File: src/rtl/fetch_sequencer_if.sv
// Fetch sequencer bus: run control, instruction-memory port, decode handoff and status.
interface fetch_sequencer_if #(
    parameter int unsigned ADDRESS_WIDTH = 32
);
    localparam int unsigned DATA_WIDTH = 32;

    logic                     en;
    logic                     mem_req;
    logic [ADDRESS_WIDTH-1:0] mem_addr;
    logic                     mem_ack;
    logic [DATA_WIDTH-1:0]    mem_rdata;
    logic [DATA_WIDTH-1:0]    instr;
    logic                     instr_valid;
    logic                     instr_ready;
    logic                     PCsrc;
    logic [ADDRESS_WIDTH-1:0] ImmOp;
    logic [ADDRESS_WIDTH-1:0] PC;
    logic                     halted;
    logic [DATA_WIDTH-1:0]    retire_count;

    // Sequencer side.
    modport master (
        input  en, mem_ack, mem_rdata, instr_ready, PCsrc, ImmOp,
        output mem_req, mem_addr, instr, instr_valid, PC, halted, retire_count
    );

    // Memory/decode/environment side.
    modport slave (
        output en, mem_ack, mem_rdata, instr_ready, PCsrc, ImmOp,
        input  mem_req, mem_addr, instr, instr_valid, PC, halted, retire_count
    );
endinterface

File: src/rtl/fetch_sequencer.sv
// Instruction fetch sequencer: requests a word at PC, hands it to decode, then
// advances PC sequentially or by the branch offset supplied at acceptance.
module fetch_sequencer #(
    parameter int unsigned              ADDRESS_WIDTH = 32,
    parameter logic [ADDRESS_WIDTH-1:0] RESET_PC      = '0,
    parameter logic [31:0]              HALT_INSTR    = 32'h0000_006F
) (
    input  logic              clk,
    input  logic              rst,
    fetch_sequencer_if.master bus
);
    localparam int unsigned DATA_WIDTH = 32;

    typedef enum logic [1:0] {
        IDLE  = 2'd0,
        REQ   = 2'd1,
        ISSUE = 2'd2,
        HALT  = 2'd3
    } state_t;

    state_t                   state_q;
    logic [ADDRESS_WIDTH-1:0] pc_q;
    logic [ADDRESS_WIDTH-1:0] pc_d;
    logic [ADDRESS_WIDTH-1:0] pc_sum;
    logic [DATA_WIDTH-1:0]    instr_q;
    logic [DATA_WIDTH-1:0]    retire_q;
    logic                     mem_req_q;
    logic                     instr_valid_q;
    logic                     halted_q;
    logic                     accept;

    // Next PC for an accepted non-halt instruction, kept word aligned; wraps naturally.
    always_comb begin
        pc_sum = bus.PCsrc ? (pc_q + bus.ImmOp) : (pc_q + ADDRESS_WIDTH'(4));
        pc_d   = {pc_sum[ADDRESS_WIDTH-1:2], 2'b00};
    end

    assign accept = instr_valid_q && bus.instr_ready;

    // Sequencer FSM with all outputs held in registers.
    always_ff @(posedge clk or posedge rst) begin
        if (rst) begin
            state_q       <= IDLE;
            pc_q          <= RESET_PC;
            instr_q       <= '0;
            retire_q      <= '0;
            mem_req_q     <= 1'b0;
            instr_valid_q <= 1'b0;
            halted_q      <= 1'b0;
        end else begin
            case (state_q)
                IDLE: begin
                    if (bus.en) begin
                        state_q   <= REQ;
                        mem_req_q <= 1'b1;
                    end
                end
                REQ: begin
                    if (bus.mem_ack) begin
                        instr_q       <= bus.mem_rdata;
                        state_q       <= ISSUE;
                        mem_req_q     <= 1'b0;
                        instr_valid_q <= 1'b1;
                    end
                end
                ISSUE: begin
                    if (accept) begin
                        instr_valid_q <= 1'b0;
                        if (instr_q == HALT_INSTR) begin
                            state_q  <= HALT;
                            halted_q <= 1'b1;
                        end else begin
                            pc_q     <= pc_d;
                            retire_q <= retire_q + DATA_WIDTH'(1);
                            if (bus.en) begin
                                state_q   <= REQ;
                                mem_req_q <= 1'b1;
                            end else begin
                                state_q <= IDLE;
                            end
                        end
                    end
                end
                HALT: begin
                    state_q <= HALT;
                end
                default: begin
                    state_q <= IDLE;
                end
            endcase
        end
    end

    assign bus.mem_req      = mem_req_q;
    assign bus.mem_addr     = pc_q;
    assign bus.instr        = instr_q;
    assign bus.instr_valid  = instr_valid_q;
    assign bus.PC           = pc_q;
    assign bus.halted       = halted_q;
    assign bus.retire_count = retire_q;
endmodule
File: src/flat_wrapper.sv
// flat-port wrapper written by rule: the top's interface ports become plain ports
module fetch_sequencer_flat 
#(
    parameter int unsigned              ADDRESS_WIDTH = 32,
    parameter logic [ADDRESS_WIDTH-1:0] RESET_PC      = '0,
    parameter logic [31:0]              HALT_INSTR    = 32'h0000_006F
)
  (clk, rst, bus_en, bus_mem_ack, bus_mem_rdata, bus_instr_ready, bus_PCsrc, bus_ImmOp, bus_mem_req, bus_mem_addr, bus_instr, bus_instr_valid, bus_PC, bus_halted, bus_retire_count);
  fetch_sequencer_if #(.ADDRESS_WIDTH(ADDRESS_WIDTH)) bus_i ();
  input  logic clk;
  input  logic rst;
  input wire logic [$bits(bus_i.en)-1:0] bus_en;
  input wire logic [$bits(bus_i.mem_ack)-1:0] bus_mem_ack;
  input wire logic [$bits(bus_i.mem_rdata)-1:0] bus_mem_rdata;
  input wire logic [$bits(bus_i.instr_ready)-1:0] bus_instr_ready;
  input wire logic [$bits(bus_i.PCsrc)-1:0] bus_PCsrc;
  input wire logic [$bits(bus_i.ImmOp)-1:0] bus_ImmOp;
  output wire logic [$bits(bus_i.mem_req)-1:0] bus_mem_req;
  output wire logic [$bits(bus_i.mem_addr)-1:0] bus_mem_addr;
  output wire logic [$bits(bus_i.instr)-1:0] bus_instr;
  output wire logic [$bits(bus_i.instr_valid)-1:0] bus_instr_valid;
  output wire logic [$bits(bus_i.PC)-1:0] bus_PC;
  output wire logic [$bits(bus_i.halted)-1:0] bus_halted;
  output wire logic [$bits(bus_i.retire_count)-1:0] bus_retire_count;
  assign bus_i.en = bus_en;
  assign bus_i.mem_ack = bus_mem_ack;
  assign bus_i.mem_rdata = bus_mem_rdata;
  assign bus_i.instr_ready = bus_instr_ready;
  assign bus_i.PCsrc = bus_PCsrc;
  assign bus_i.ImmOp = bus_ImmOp;
  assign bus_mem_req = bus_i.mem_req;
  assign bus_mem_addr = bus_i.mem_addr;
  assign bus_instr = bus_i.instr;
  assign bus_instr_valid = bus_i.instr_valid;
  assign bus_PC = bus_i.PC;
  assign bus_halted = bus_i.halted;
  assign bus_retire_count = bus_i.retire_count;
  fetch_sequencer #(.ADDRESS_WIDTH(ADDRESS_WIDTH), .RESET_PC(RESET_PC), .HALT_INSTR(HALT_INSTR)) u_core (.clk(clk), .rst(rst), .bus(bus_i));
endmodule
File: config.mk
export PLATFORM = ihp-sg13g2
export DESIGN_NAME = fetch_sequencer_flat
export DESIGN_NICKNAME = d
export VERILOG_FILES = /design/src/rtl/fetch_sequencer_if.sv /design/src/rtl/fetch_sequencer.sv /design/src/flat_wrapper.sv
export SDC_FILE = /design/constraint.sdc
export NUM_CORES = 1
export LEC_CHECK = 0
export ABC_AREA = 1
export BUFFER_PORTS_ARGS = -buffer_cell sg13g2_buf_2
export CAP_MARGIN = 10
export CORE_MARGIN = 24
export CORE_UTILIZATION = 52
export CTS_CLUSTER_SIZE = 4
export DETAILED_ROUTE_END_ITERATION = 8
export PLACE_DENSITY = 0.87
export SKIP_LAST_GASP = 1
export SYNTH_ARGS = -nofsm -noshare
export SYNTH_HDL_FRONTEND = slang
export SYNTH_SLANG_ARGS = --single-unit
File: constraint.sdc
create_clock -name clk -period 2.54 [get_ports clk]
set_input_delay 0.254 -clock clk [delete_from_list [all_inputs] [get_ports clk]]
set_output_delay 0.254 -clock clk [all_outputs]
set_load 0.03 [all_outputs]
== After elaboration in Yosys (flattened, before gate mapping) ==
Cells that the tools add are included.

* Bits in registers: 99
* Word-level logic and storage cells: 44
* Bits of input ports: 70

* Muxes and demuxes: 15
* Reduce and logical (&&, ||, !) cells: 10
* Eq/ne operators: 8
* Bitwise operators: 1
* Add/sub/neg operators: 3

{| class="wikitable"
|+ Operators with widths
! operator !! number
|-
| 32-bit by 1-bit adder with 32-bit output (second input constant) || 1
|-
| 32-bit by 3-bit adder with 32-bit output (second input constant) || 1
|-
| 32-bit adder || 1
|-
| 32-bit by 7-bit equality test with 1-bit output (second input constant) || 1
|-
| 32-bit two-way mux || 1
|-
| 3-bit AND reduction || 4
|-
| 2-bit two-way mux || 4
|-
| 2-bit one-hot mux with 4 select lines || 1
|-
| 1-bit two-way mux || 7
|-
| 2-bit inequality test (second input constant) || 3
|-
| 2-bit equality test (second input constant) || 2
|-
| 4-bit AND reduction || 1
|-
| 1-bit one-hot mux with 3 select lines || 1
|-
| 3-bit nonzero test || 1
|-
| 2-bit by 1-bit equality test with 1-bit output (second input constant) || 1
|-
| 2-bit logical NOT || 1
|-
| 2-bit by 1-bit inequality test with 1-bit output (second input constant) || 1
|-
| 1-bit one-hot mux with 2 select lines || 1
|-
| 2-bit AND reduction || 1
|-
| 2-bit nonzero test || 1
|-
| 1-bit logical AND || 1
|-
| 1-bit NOT || 1
|}

== Logic depth before layout (Yosys ltp) ==
Gate-level depths: netlist (run 1).

* Word-level depth: 4
* Gate-level depth with buffers: 32
* Gate-level depth less buffers: 32

== Least setup slack after synthesis (run 1) ==
Ideal clock, no wire load.

* Path type: in2reg
* Start: in bus_PCsrc
* End: reg u_core.pc_q[31], in the netlist u_core.bus.PC[31]
* Path buffers: 1
* Data arrival time: 1.914 ns
* Setup slack: 0.508 ns
* Stages: 32
* Cells stage by stage: buf_16 nand2_2 nand2_2 o21ai_1 nand2_2 nand2_2 nand3_1 nand2_2 nand2_2 nand2_2 nand3_1 nand2_2 nand2_2 nand2_2 nand2_2 nand2_2 nand2_2 nand2_2 nand2_2 nand2_2 nand3_1 nand2_2 nand2_2 nand2_2 nand2_2 nand2_2 nand2_2 nand2_2 nand2_2 nand2_2 nand3_1 nand2_1

{| class="wikitable"
|+ RTL lines
! item !! RTL line !! RTL
|-
| start, declared || flat_wrapper.sv:16 || <nowiki>input wire logic [$bits(bus_i.PCsrc)-1:0] bus_PCsrc;</nowiki>
|-
| end signal, assigned || fetch_sequencer.sv:73 || <nowiki>pc_q <= pc_d;</nowiki>
|-
| end, declared || fetch_sequencer.sv:22 || <nowiki>logic [ADDRESS_WIDTH-1:0] pc_q;</nowiki>
|}

== Worst setup path in the final report (run 1) ==
* Start: reg u_core.pc_q[2], in the netlist u_core.bus.PC[2]
* End: reg u_core.pc_q[30], in the netlist u_core.bus.PC[30]

* Longest elaborated chain between the ends: 2

{| class="wikitable"
|+ Ends and longest elaborated chain
! item !! RTL line !! RTL
|-
| 32-bit by 3-bit adder with 32-bit output / 32-bit adder (equally long branches) || fetch_sequencer.sv:34 || <nowiki>pc_sum = bus.PCsrc ? (pc_q + bus.ImmOp) : (pc_q + ADDRESS_WIDTH'(4));</nowiki>
|-
| 32-bit two-way mux (*) || fetch_sequencer.sv:34 ||
|}

Mark *: on every way between the ends. The rest lies on a longest branch, timed or not.
A chain may end at the register's enable or synchronous reset.

==> Implementation_results.wiki, run 1 <==
{| class="wikitable"
! Metric !! Value
|-
| Max-fanout violation count || 1
|-
| Filler cells || 927
|-
| Overflow left after global routing || 0
|-
| Slew of the pin with the lowest slew margin || 0.2654 ns
|-
| Number of rows created at floorplan || 36
|-
| Post-CTS setup buffer count || 0
|-
| Number of buffers created by CTS || 17
|-
| HPWL after detailed placement || 18,010 um
|-
| Average footprint of a synthesized cell || 15.38 sq um
|-
| Top cells by area in the synthesized netlist || sg13g2_dfrbpq_1 48%, sg13g2_a21oi_1 6.2%, sg13g2_mux2_1 5.4%
|-
| Path type of the worst setup path || flip-flop to flip-flop
|-
| Leading area contributor after synthesis || sg13g2_dfrbpq_1
|-
| Setup Total Neg Slack || 0 ns
|-
| Final critical-path required period || 2.138 ns
|-
| Register area share after synthesis || 48.15%
|-
| Global-route usage over all layers || 8.170%
|-
| Maximum clock frequency || 467.8 MHz
|-
| Maximum fanout along the worst path || 4
|-
| Nets || 932
|-
| Worst slew margin relative to its limit || 89.41%
|-
| Beginning of the critical path || u_core.bus.PC[2]$_DFFE_PP0P_
|-
| Clock tree from TritonCTS || built
|-
| Post-Route Skew || 0.01305 ns
|-
| Data required, critical path || 2.72 ns
|-
| Net switching fraction of the power || 33.39%
|-
| Ratio of total power to cell area || 577.2 nW/um^2
|-
| Post-synth top flop || sg13g2_dfrbpq_1
|-
| Power share of the sequential group || 43.5%
|-
| Proportion of layout cells with a drive suffix above 1 || 28.75%
|-
| Number of antenna violations at the first check in global routing || 0
|-
| Number of sinks on the clock net || 99
|-
| Core ar. || 18,880 sq um
|-
| Number of buffers added to fix hold violations after cts || 0
|-
| Die area || 35,030 sq um
|-
| Final core utilization || 66.58%
|-
| Resized cells post-CTS || 0
|-
| Area overhead of the layout relative to synthesis || 24.79%
|-
| Num ports || 201
|-
| Unrepaired setup endpoints after global routing || false
|-
| Post-synthesis cell area || 10,070 sq um
|-
| Classification of the worst-slack hold path || primary input to flip-flop
|-
| DRC Markers || 0
|-
| Data arrival, critical path || 2.31 ns
|-
| Wire length of the first global-routing pass || 32,230 um
|-
| Skew-Pair Late Insertion Delay || 0.30 ns
|-
| Via Count || 4,742
|-
| Routability Congestion || 0.5905
|-
| Post-synth cell types || 32
|-
| Fin crit share || 84.16%
|-
| Most common cell type on the critical path || sg13g2_nand2_2
|-
| P_leak || 485.0 nW
|-
| Violations in the final reports || max-fanout violations
|-
| Number of global-route vias before repair || 4,798
|-
| Cells after synthesis || 655
|-
| Internal portion of total power || 0.004832 W
|-
| #FFs+latches synth || 99
|-
| Number of antenna-violating nets in the routed design || 0
|-
| Number of max-slew violations in the final report || 0
|-
| Status || finished, violations left
|-
| PortBufs || 194
|-
| Overall die height || 187.2 um
|-
| Maximum level of the CTS H-tree || 4
|-
| Min-delay src || bus_mem_ack
|-
| Switching component of the power || 0.002422 W
|-
| Critical path endpoint category || flip-flop
|-
| Largest stage delay on the critical path || 0.23 ns
|-
| Clock power share || 19.6%
|-
| Detailed-router iteration count before antenna repair || 4
|-
| Average routed wire per standard cell || 24.64 um
|-
| Clk slew on worst S/H paths || 0.03 ns
|-
| Critical Path Start Type || flip-flop
|-
| Tapcells inserted || 0
|-
| Routed via count divided by cell count || 5.432
|-
| 1st-iter DRT viols || 204
|-
| Area share of the largest cell type after synthesis || 48.15%
|-
| Count of max-cap constraint violations || 0
|-
| Root buffer cell || sg13g2_buf_8
|-
| Antenna fix cells || 0
|-
| Count of yosys warnings during synthesis || 1
|-
| Die X || 187.2 um
|-
| Reg2reg start || u_core.bus.PC[2]$_DFFE_PP0P_
|-
| Maximum clock path buffer count || 2
|-
| Pin count of the biggest net entering global routing || 17
|-
| Final number of setup-violating endpoints || 0
|-
| Maximum vdd drop || 4.639 mV
|-
| Portion of total power attributed to combinational logic || 36.8%
|-
| Hold Vio Cnt, Final || 0
|-
| Crit-path slowest cell || sg13g2_dfrbpq_1
|-
| Effective utilization at floorplan || 53.35%
|-
| Final routed wirelength across all metal layers || 21,510 um
|}
[synthesized netlist by cell type (all sizes together) (2+ instances only)]
cell    instances
nand2b         16
nor2b          13
nand2          72
nor4            5
xor2           14
dfrbpq         99
nor2           60
nand3          34
nor3           23
a21oi          70
inv            84
mux2           30
a21o            3
buf            51
and3            8
o21ai          20
xnor2          36
a22oi           2
nand4           6
and2            4
[final cells by class]
cell class | count | area, sq um | share of cell area (%)
Timing Repair Buffer | 236 | 2076 | 16.52
Tie cell | 4 | 29.03 | 0.2310
Inverter | 84 | 457.2 | 3.638
Sequential cell | 99 | 4850 | 38.59
Multi-Input combinational cell | 420 | 4336 | 34.50
Clock inverter | 13 | 70.76 | 0.5630
Clock buffer | 17 | 749.3 | 5.962
[registers in the layout (all words and copies together) (netlist names)]
signal,flops
u_core.bus.instr_valid,1
u_core.bus.retire_count,32
u_core.state_q,2
u_core.bus.halted,1
u_core.bus.mem_req,1
u_core.bus.instr,32
u_core.bus.PC,30
[critical path, delay by kind of cell (launching register included)]
kind	cells	cell delay, ns
and+or+nand+nor	27	1.63
DFF	1	0.23
AOI/OAI and AO/OA	1	0.15
[logic make-up after synthesis]
family          synth area share [%]
simple gates                   21.55
other cells                  0.07206
mux                            5.404
xor+xnor                       7.206
flops                          48.15
buf+inv                        8.719
compound gates                 8.899
[placed cells by master (no fill, tap or decap), drive strengths merged, types with 8 or more instances in the layout]
cell type  count
buf          253
nor2          60
nor3          23
and3           8
inv           97
a21oi         70
nor2b         13
o21ai         20
nand2b        16
xor2          14
nand3         34
xnor2         36
mux2          30
nand2         72
dfrbpq        99
[path summary, 6_finish.rpt]
path | end | slack [ns] | cells after the start
worst min-delay path | u_core.bus.mem_req$_DFFE_PP0P_ | 0.13 | 2
worst min register to register | u_core.bus.halted$_DFFE_PP0P_ | 0.29 | 1
worst max-delay path | u_core.bus.PC[30]$_DFFE_PP0P_ | 0.40 | 28
worst max register to register | u_core.bus.PC[30]$_DFFE_PP0P_ | 0.40 | 28
min in group asynchronous | u_core.bus.halted$_DFFE_PP0P_ | 0.31 | 2
max in group asynchronous | u_core.bus.PC[4]$_DFFE_PP0P_ | 1.54 | 5
[power by group through the flow]
stage	sequential, W	combinational (W)	clock [W]
global route	0.00323	0.00290	0.00151
detailed placement	0.00318	0.00269	0
floorplan	0.00358	0.00146	0
global placement	0.00317	0.00264	0
finish	0.00316	0.00267	0.00142
CTS	0.00317	0.00270	0.00145
[routing by layer]
layer / routed length (um) / GRT usage, % / share of wire [%]
Metal3: 10180 / 13.47 / 47
Metal4: 218 / 0.02606 / 1.0
Metal2: 11100 / 19.88 / 52
Metal5: 9 / 0 / 0.042
[per-stage QoR]
stage / power (W) / area [sq um] / cells / hold slack (ns) / setup slack (ns)
finish: 0.007254 / 12570 / 873 / 0.1274 / 0.4022
global route: 0.007638 / 12570 / 873 / 0.08605 / 0.1141
CTS: 0.007318 / 12570 / 873 / 0.1168 / 0.3864
detailed placement: 0.005872 / 11750 / 843 / 0.2752 / 0.1495
global placement: 0.005812 / 11750 / 843 / 0.2737 / 0.1957
floorplan: 0.005033 / 10090 / 658 / 0.3287 / 0.3731
No activity file was read; power rests on OpenSTA's default activity.
==> run 2: changes to the inputs <==
CORE_UTILIZATION = 47   (was 52)
PLACE_DENSITY = 0.83   (was 0.87)
clock period = 1.7 ns   (was 2.54 ns; I/O delays follow)
==> Implementation_results.wiki, run 2 (synthesis results as in run 1) <==
{| class="wikitable"
! Metric !! Value
|-
| Critical Path Start Type || flip-flop
|-
| Maximum clock frequency || 511.3 MHz
|-
| Beginning of the critical path || u_core.bus.PC[3]$_DFFE_PP0P_
|-
| Average routed wire per standard cell || 23.61 um
|-
| Final critical-path required period || 1.956 ns
|-
| Reg2reg start || u_core.bus.PC[3]$_DFFE_PP0P_
|-
| Die area || 37,790 sq um
|-
| Clock tree from TritonCTS || built
|-
| Nets || 1,109
|-
| Fin crit share || 115.0%
|-
| Routed via count divided by cell count || 5.133
|-
| Clk slew on worst S/H paths || 0.03 ns
|-
| Tapcells inserted || 0
|-
| Number of sinks on the clock net || 99
|-
| Path type of the worst setup path || flip-flop to flip-flop
|-
| Pin count of the biggest net entering global routing || 17
|-
| PortBufs || 194
|-
| Internal portion of total power || 0.007680 W
|-
| Worst Slack Setup Final || -0.2558 ns
|-
| Hold WS || 0.03534 ns
|-
| Data arrival, critical path || 2.13 ns
|-
| Critical path endpoint category || flip-flop
|-
| Via Count || 5,400
|-
| Number of max-slew violations in the final report || 0
|-
| Num ports || 201
|-
| Setup Total Neg Slack || -1.950 ns
|-
| Hold Vio Cnt, Final || 0
|-
| Net switching fraction of the power || 33.83%
|-
| Worst slew margin relative to its limit || 89.04%
|-
| Crit-path slowest cell || sg13g2_dfrbpq_2
|-
| HPWL after detailed placement || 19,870 um
|-
| Violations in the final reports || max-fanout violations, negative setup slack
|-
| Root buffer cell || sg13g2_buf_8
|-
| Post-Route Skew || 0.005713 ns
|-
| Number of antenna-violating nets in the routed design || 0
|-
| P_leak || 534.4 nW
|-
| Maximum clock path buffer count || 2
|-
| Largest stage delay on the critical path || 0.20 ns
|-
| Routability Congestion || 0.5757
|-
| Area overhead of the layout relative to synthesis || 41.07%
|-
| Number of buffers created by CTS || 17
|-
| Number of global-route vias before repair || 5,518
|-
| Min-delay src || bus_mem_ack
|-
| Maximum vdd drop || 11.68 mV
|-
| Core ar. || 20,960 sq um
|-
| Final routed wirelength across all metal layers || 24,840 um
|-
| Commonest non-fill, non-tap cell in the layout || sg13g2_buf_2
|-
| Effective utilization at floorplan || 48.05%
|-
| Number of buffers added to fix hold violations after cts || 0
|-
| Post-Place Cell Area || 12,790 sq um
|-
| Slew of the pin with the lowest slew margin || 0.2749 ns
|-
| Maximum level of the CTS H-tree || 4
|-
| Number of rows created at floorplan || 38
|-
| Most common cell type on the critical path || sg13g2_nand2_2
|-
| Post-route cell area || 14,210 sq um
|-
| 1st-iter DRT viols || 322
|-
| Wire length of the first global-routing pass || 36,620 um
|-
| Proportion of layout cells with a drive suffix above 1 || 29.94%
|-
| Overall die height || 194.4 um
|-
| Classification of the worst-slack hold path || primary input to flip-flop
|-
| Setup WS pre-CTS || -0.3805 ns
|-
| Number of antenna violations at the first check in global routing || 0
|-
| Final number of setup-violating endpoints || 14
|-
| Power share of the sequential group || 40.6%
|-
| Detailed-router iteration count before antenna repair || 4
|-
| Max-fanout violation count || 1
|-
| Clock power share || 18.7%
|-
| Count of max-cap constraint violations || 0
|-
| Unrepaired setup endpoints after global routing || true
|-
| Switching component of the power || 0.003926 W
|-
| Overflow left after global routing || 0
|-
| Final Non-Filler Cells || 1,052
|-
| Number of placed cells counting well taps || 973
|-
| Data required, critical path || 1.87 ns
|-
| Skew-Pair Late Insertion Delay || 0.29 ns
|-
| Commonest non-fill, non-tap cells in the layout || 203 x sg13g2_buf_2, 201 x sg13g2_buf_1, 93 x sg13g2_inv_1
|-
| Portion of total power attributed to combinational logic || 40.6%
|-
| DRC Markers || 0
|-
| Die X || 194.4 um
|-
| Status || finished, violations left
|-
| Antenna fix cells || 0
|-
| Ratio of total power to cell area || 816.9 nW/um^2
|-
| Global-route usage over all layers || 8.508%
|-
| Maximum fanout along the worst path || 3
|}
==> run 2: layout make-up <==
class / count / area, sq um
fill: 1005 / 6751
sequential: 99 / 4873
multi-input combinational: 420 / 4480
timing repair buffer: 413 / 3527
clock buffer: 19 / 763.9
inverter: 84 / 464.5
clock inverter: 13 / 70.76
tie: 4 / 29.03
==> run 2: timing repair <==
action	in CTS	in global routing
resized for setup	15	34
endpoints found under the setup margin	34	36
pin swaps	11	24
setup buffers	32	24
hold endpoints to repair	0	0
==> run 2: per-stage QoR <==
step,utilization (%),total power [W]
after floorplan,-,0.007536
after global placement,61.03,0.009112
after detailed placement,61.03,0.009244
after CTS,66.29,0.01155
after global routing,67.79,0.01223
final,67.79,0.01161
==> run 2: power groups by stage <==
stage	Combinational (W)	Clock [W]	Sequential [W]
3_3_place_gp	0.00441	0	0.00470
5_1_grt	0.00512	0.00230	0.00481
6_report	0.00472	0.00217	0.00472
3_5_place_dp	0.00451	0	0.00474
2_1_floorplan	0.00218	0	0.00536
4_1_cts	0.00462	0.00221	0.00472
==> run 2: final timing paths <==
kind                                                    endpoint  slack, ns  cells past startpoint
worst max-delay path               u_core.bus.PC[30]$_DFFE_PP0P_      -0.26                     28
worst min-delay path              u_core.bus.mem_req$_DFFE_PP0P_       0.04                      2
worst max register to register     u_core.bus.PC[30]$_DFFE_PP0P_      -0.26                     28
worst min register to register     u_core.bus.halted$_DFFE_PP0P_       0.28                      1
max in group asynchronous       u_core.bus.instr[12]$_DFFE_PP0P_       1.04                      4
min in group asynchronous        u_core.bus.instr[2]$_DFFE_PP0P_       0.13                      2
==> run 2: critical path: cells and delay by family, from the launching register on <==
family	cells	cell delay [ns]
compound gates	2	0.20
flops	1	0.20
simple gates	26	1.42
==> run 2: metal layers <==
metal	global-route usage [%]	wire length, um	up-vias
Metal1	-	-	2961
Metal2	21.48	13530	2307
Metal3	13.22	10450	132
Metal4	0.2880	850	0
Metal5	0	0	-
==> run 3: changes to the inputs <==
CORE_UTILIZATION = 52   (was 47)
PLACE_DENSITY = 0.87   (was 0.83)
clock period = 2.23 ns   (was 1.7 ns; I/O delays follow)
==> Implementation_results.wiki, run 3 (synthesis results as in run 1) <==
{| class="wikitable"
! Metric !! Value
|-
| Maximum vdd drop || 10.03 mV
|-
| HPWL after detailed placement || 18,460 um
|-
| Number of antenna violations at the first check in global routing || 0
|-
| P_leak || 479.3 nW
|-
| Overflow left after global routing || 0
|-
| Fin crit share || 91.71%
|-
| Footprint of the multi-input gates || 4340 sq um
|-
| Routed via count divided by cell count || 5.371
|-
| Metal4 wire length || 294 um
|-
| Clock tree from TritonCTS || built
|-
| Global-route Metal2 utilization || 19.79%
|-
| Die X || 187.2 um
|-
| Maximum level of the CTS H-tree || 4
|-
| Pin count of the biggest net entering global routing || 17
|-
| Wire length of the first global-routing pass || 33,010 um
|-
| Proportion of layout cells with a drive suffix above 1 || 29.41%
|-
| Count of max-cap constraint violations || 0
|-
| Worst slew margin relative to its limit || 88.50%
|-
| Final Non-Filler Cells || 884
|-
| Area overhead of the layout relative to synthesis || 25.87%
|-
| Crit-path slowest cell || sg13g2_dfrbpq_2
|-
| Effective utilization at floorplan || 53.35%
|-
| Routability Congestion || 0.5985
|-
| Switching component of the power || 0.002804 W
|-
| Data arrival, critical path || 2.22 ns
|-
| Ratio of total power to cell area || 657.8 nW/um^2
|-
| Internal portion of total power || 0.005534 W
|-
| Path type of the worst setup path || flip-flop to flip-flop
|-
| Commonest non-fill, non-tap cell in the layout || sg13g2_buf_2
|-
| Critical path endpoint category || flip-flop
|-
| Power share of the sequential group || 43.2%
|-
| Final core utilization || 67.16%
|-
| DRC Markers || 0
|-
| Maximum clock frequency || 489.0 MHz
|-
| Grt peak-use layer || Metal2
|-
| Maximum clock path buffer count || 2
|-
| Filler cells || 935
|-
| Antenna fix cells || 0
|-
| WL Metal2 || 11,390 um
|-
| Largest stage delay on the critical path || 0.19 ns
|-
| Global routing usage on Metal3 || 13.98%
|-
| Global-route Metal4 utilization || 0.1694%
|-
| Via Count || 4,748
|-
| Overall die height || 187.2 um
|-
| Status || finished, violations left
|-
| Post-Route Skew || 0.003605 ns
|-
| Final routed wirelength across all metal layers || 22,030 um
|-
| Nets || 943
|-
| Number of rows created at floorplan || 36
|-
| Average routed wire per standard cell || 24.92 um
|-
| Root buffer cell || sg13g2_buf_8
|-
| Commonest non-fill, non-tap cells in the layout || 200 x sg13g2_buf_2, 97 x sg13g2_inv_1, 97 x sg13g2_dfrbpq_1
|-
| Violations in the final reports || max-fanout violations
|-
| Number of sinks on the clock net || 99
|-
| Core ar. || 18,880 sq um
|-
| Tapcells inserted || 0
|-
| Data required, critical path || 2.40 ns
|-
| Detailed-router iteration count before antenna repair || 4
|-
| Max-fanout violation count || 1
|-
| Classification of the worst-slack hold path || primary input to flip-flop
|-
| Final number of setup-violating endpoints || 0
|-
| Critical Path Start Type || flip-flop
|-
| WL Metal3 || 10,340 um
|-
| R2R cell count || 27
|-
| Clock power share || 19.5%
|-
| Num ports || 201
|-
| Net switching fraction of the power || 33.63%
|-
| Number of global-route vias before repair || 4,975
|-
| Most common cell type on the critical path || sg13g2_nand2_2
|-
| Hold Vio Cnt, Final || 0
|-
| Die area || 35,030 sq um
|-
| 1st-iter DRT viols || 239
|-
| Number of antenna-violating nets in the routed design || 0
|-
| Slew of the pin with the lowest slew margin || 0.2884 ns
|-
| Number of buffers created by CTS || 17
|-
| WHS Path Cells || 2
|-
| Number of max-slew violations in the final report || 0
|-
| Final critical-path required period || 2.045 ns
|-
| Number of placed cells counting well taps || 850
|-
| Global-route usage over all layers || 8.324%
|-
| PortBufs || 194
|-
| Sequential cell area || 4854 sq um
|-
| Post-Place Cell Area || 11,820 sq um
|-
| Maximum fanout along the worst path || 3
|-
| Portion of total power attributed to combinational logic || 37.2%
|-
| Hold WS || 0.09167 ns
|-
| Post-route cell area || 12,680 sq um
|-
| Skew-Pair Late Insertion Delay || 0.29 ns
|-
| Clk slew on worst S/H paths || 0.03 ns
|}
run 3: metrics by stage:
stage                 TNS, ns  total power (W)  worst slack (ns)
floorplan                   0         0.005732           0.09413
global placement            0         0.006642           0.03071
detailed placement          0         0.006733         0.0001814
CTS                         0         0.008387            0.1137
global route        -0.008640         0.008760         -0.008640
finish                      0         0.008338            0.1848
run 3: layer usage:
| metal | up-vias | part of all wire [%] |
|---|---|---|
| Metal5 | - | 0 |
| Metal3 | 71 | 47 |
| Metal2 | 2060 | 52 |
| Metal1 | 2617 | - |
| Metal4 | 0 | 1.3 |
run 3: area by class of cell:
type                    instances  share of cell area, %
flip-flops and latches         99                  38.29
clock buffers                  17                  5.911
inverters                      84                  3.607
clock inverters                13                 0.5582
tie cells                       4                 0.2290
multi-input cells             420                  34.24
repair buffers                247                  17.17
run 3: final timing paths:
path | from | to | slack [ns]
worst max-delay path | u_core.bus.PC[2]$_DFFE_PP0P_ | u_core.bus.PC[30]$_DFFE_PP0P_ | 0.18
worst min-delay path | bus_mem_ack | u_core.bus.mem_req$_DFFE_PP0P_ | 0.09
worst min register to register | u_core.bus.retire_count[31]$_DFFE_PP0P_ | u_core.bus.retire_count[31]$_DFFE_PP0P_ | 0.28
max in group asynchronous | rst | u_core.bus.PC[2]$_DFFE_PP0P_ | 1.38
min in group asynchronous | rst | u_core.bus.mem_req$_DFFE_PP0P_ | 0.24
worst max register to register | u_core.bus.PC[2]$_DFFE_PP0P_ | u_core.bus.PC[30]$_DFFE_PP0P_ | 0.18
run 3: timing repair:
action | CTS | global route
resized for setup | 0 | 3
hold buffers | 0 | 0
endpoints found under the setup margin | 0 | 3
setup buffers | 0 | 4
run 3: power by group through the flow:
stage,combinational (W),clock [W],sequential (W)
global placement,0.00304,0,0.00361
CTS,0.00311,0.00166,0.00361
detailed placement,0.00310,0,0.00364
global route,0.00336,0.00172,0.00368
floorplan,0.00166,0,0.00407
finish,0.00311,0.00163,0.00361
run 3: critical path, delay by kind of cell, from the launching register on:
kind | cells | cell delay, ns
simple gates | 26 | 1.62
flops | 1 | 0.19
compound gates | 1 | 0.14
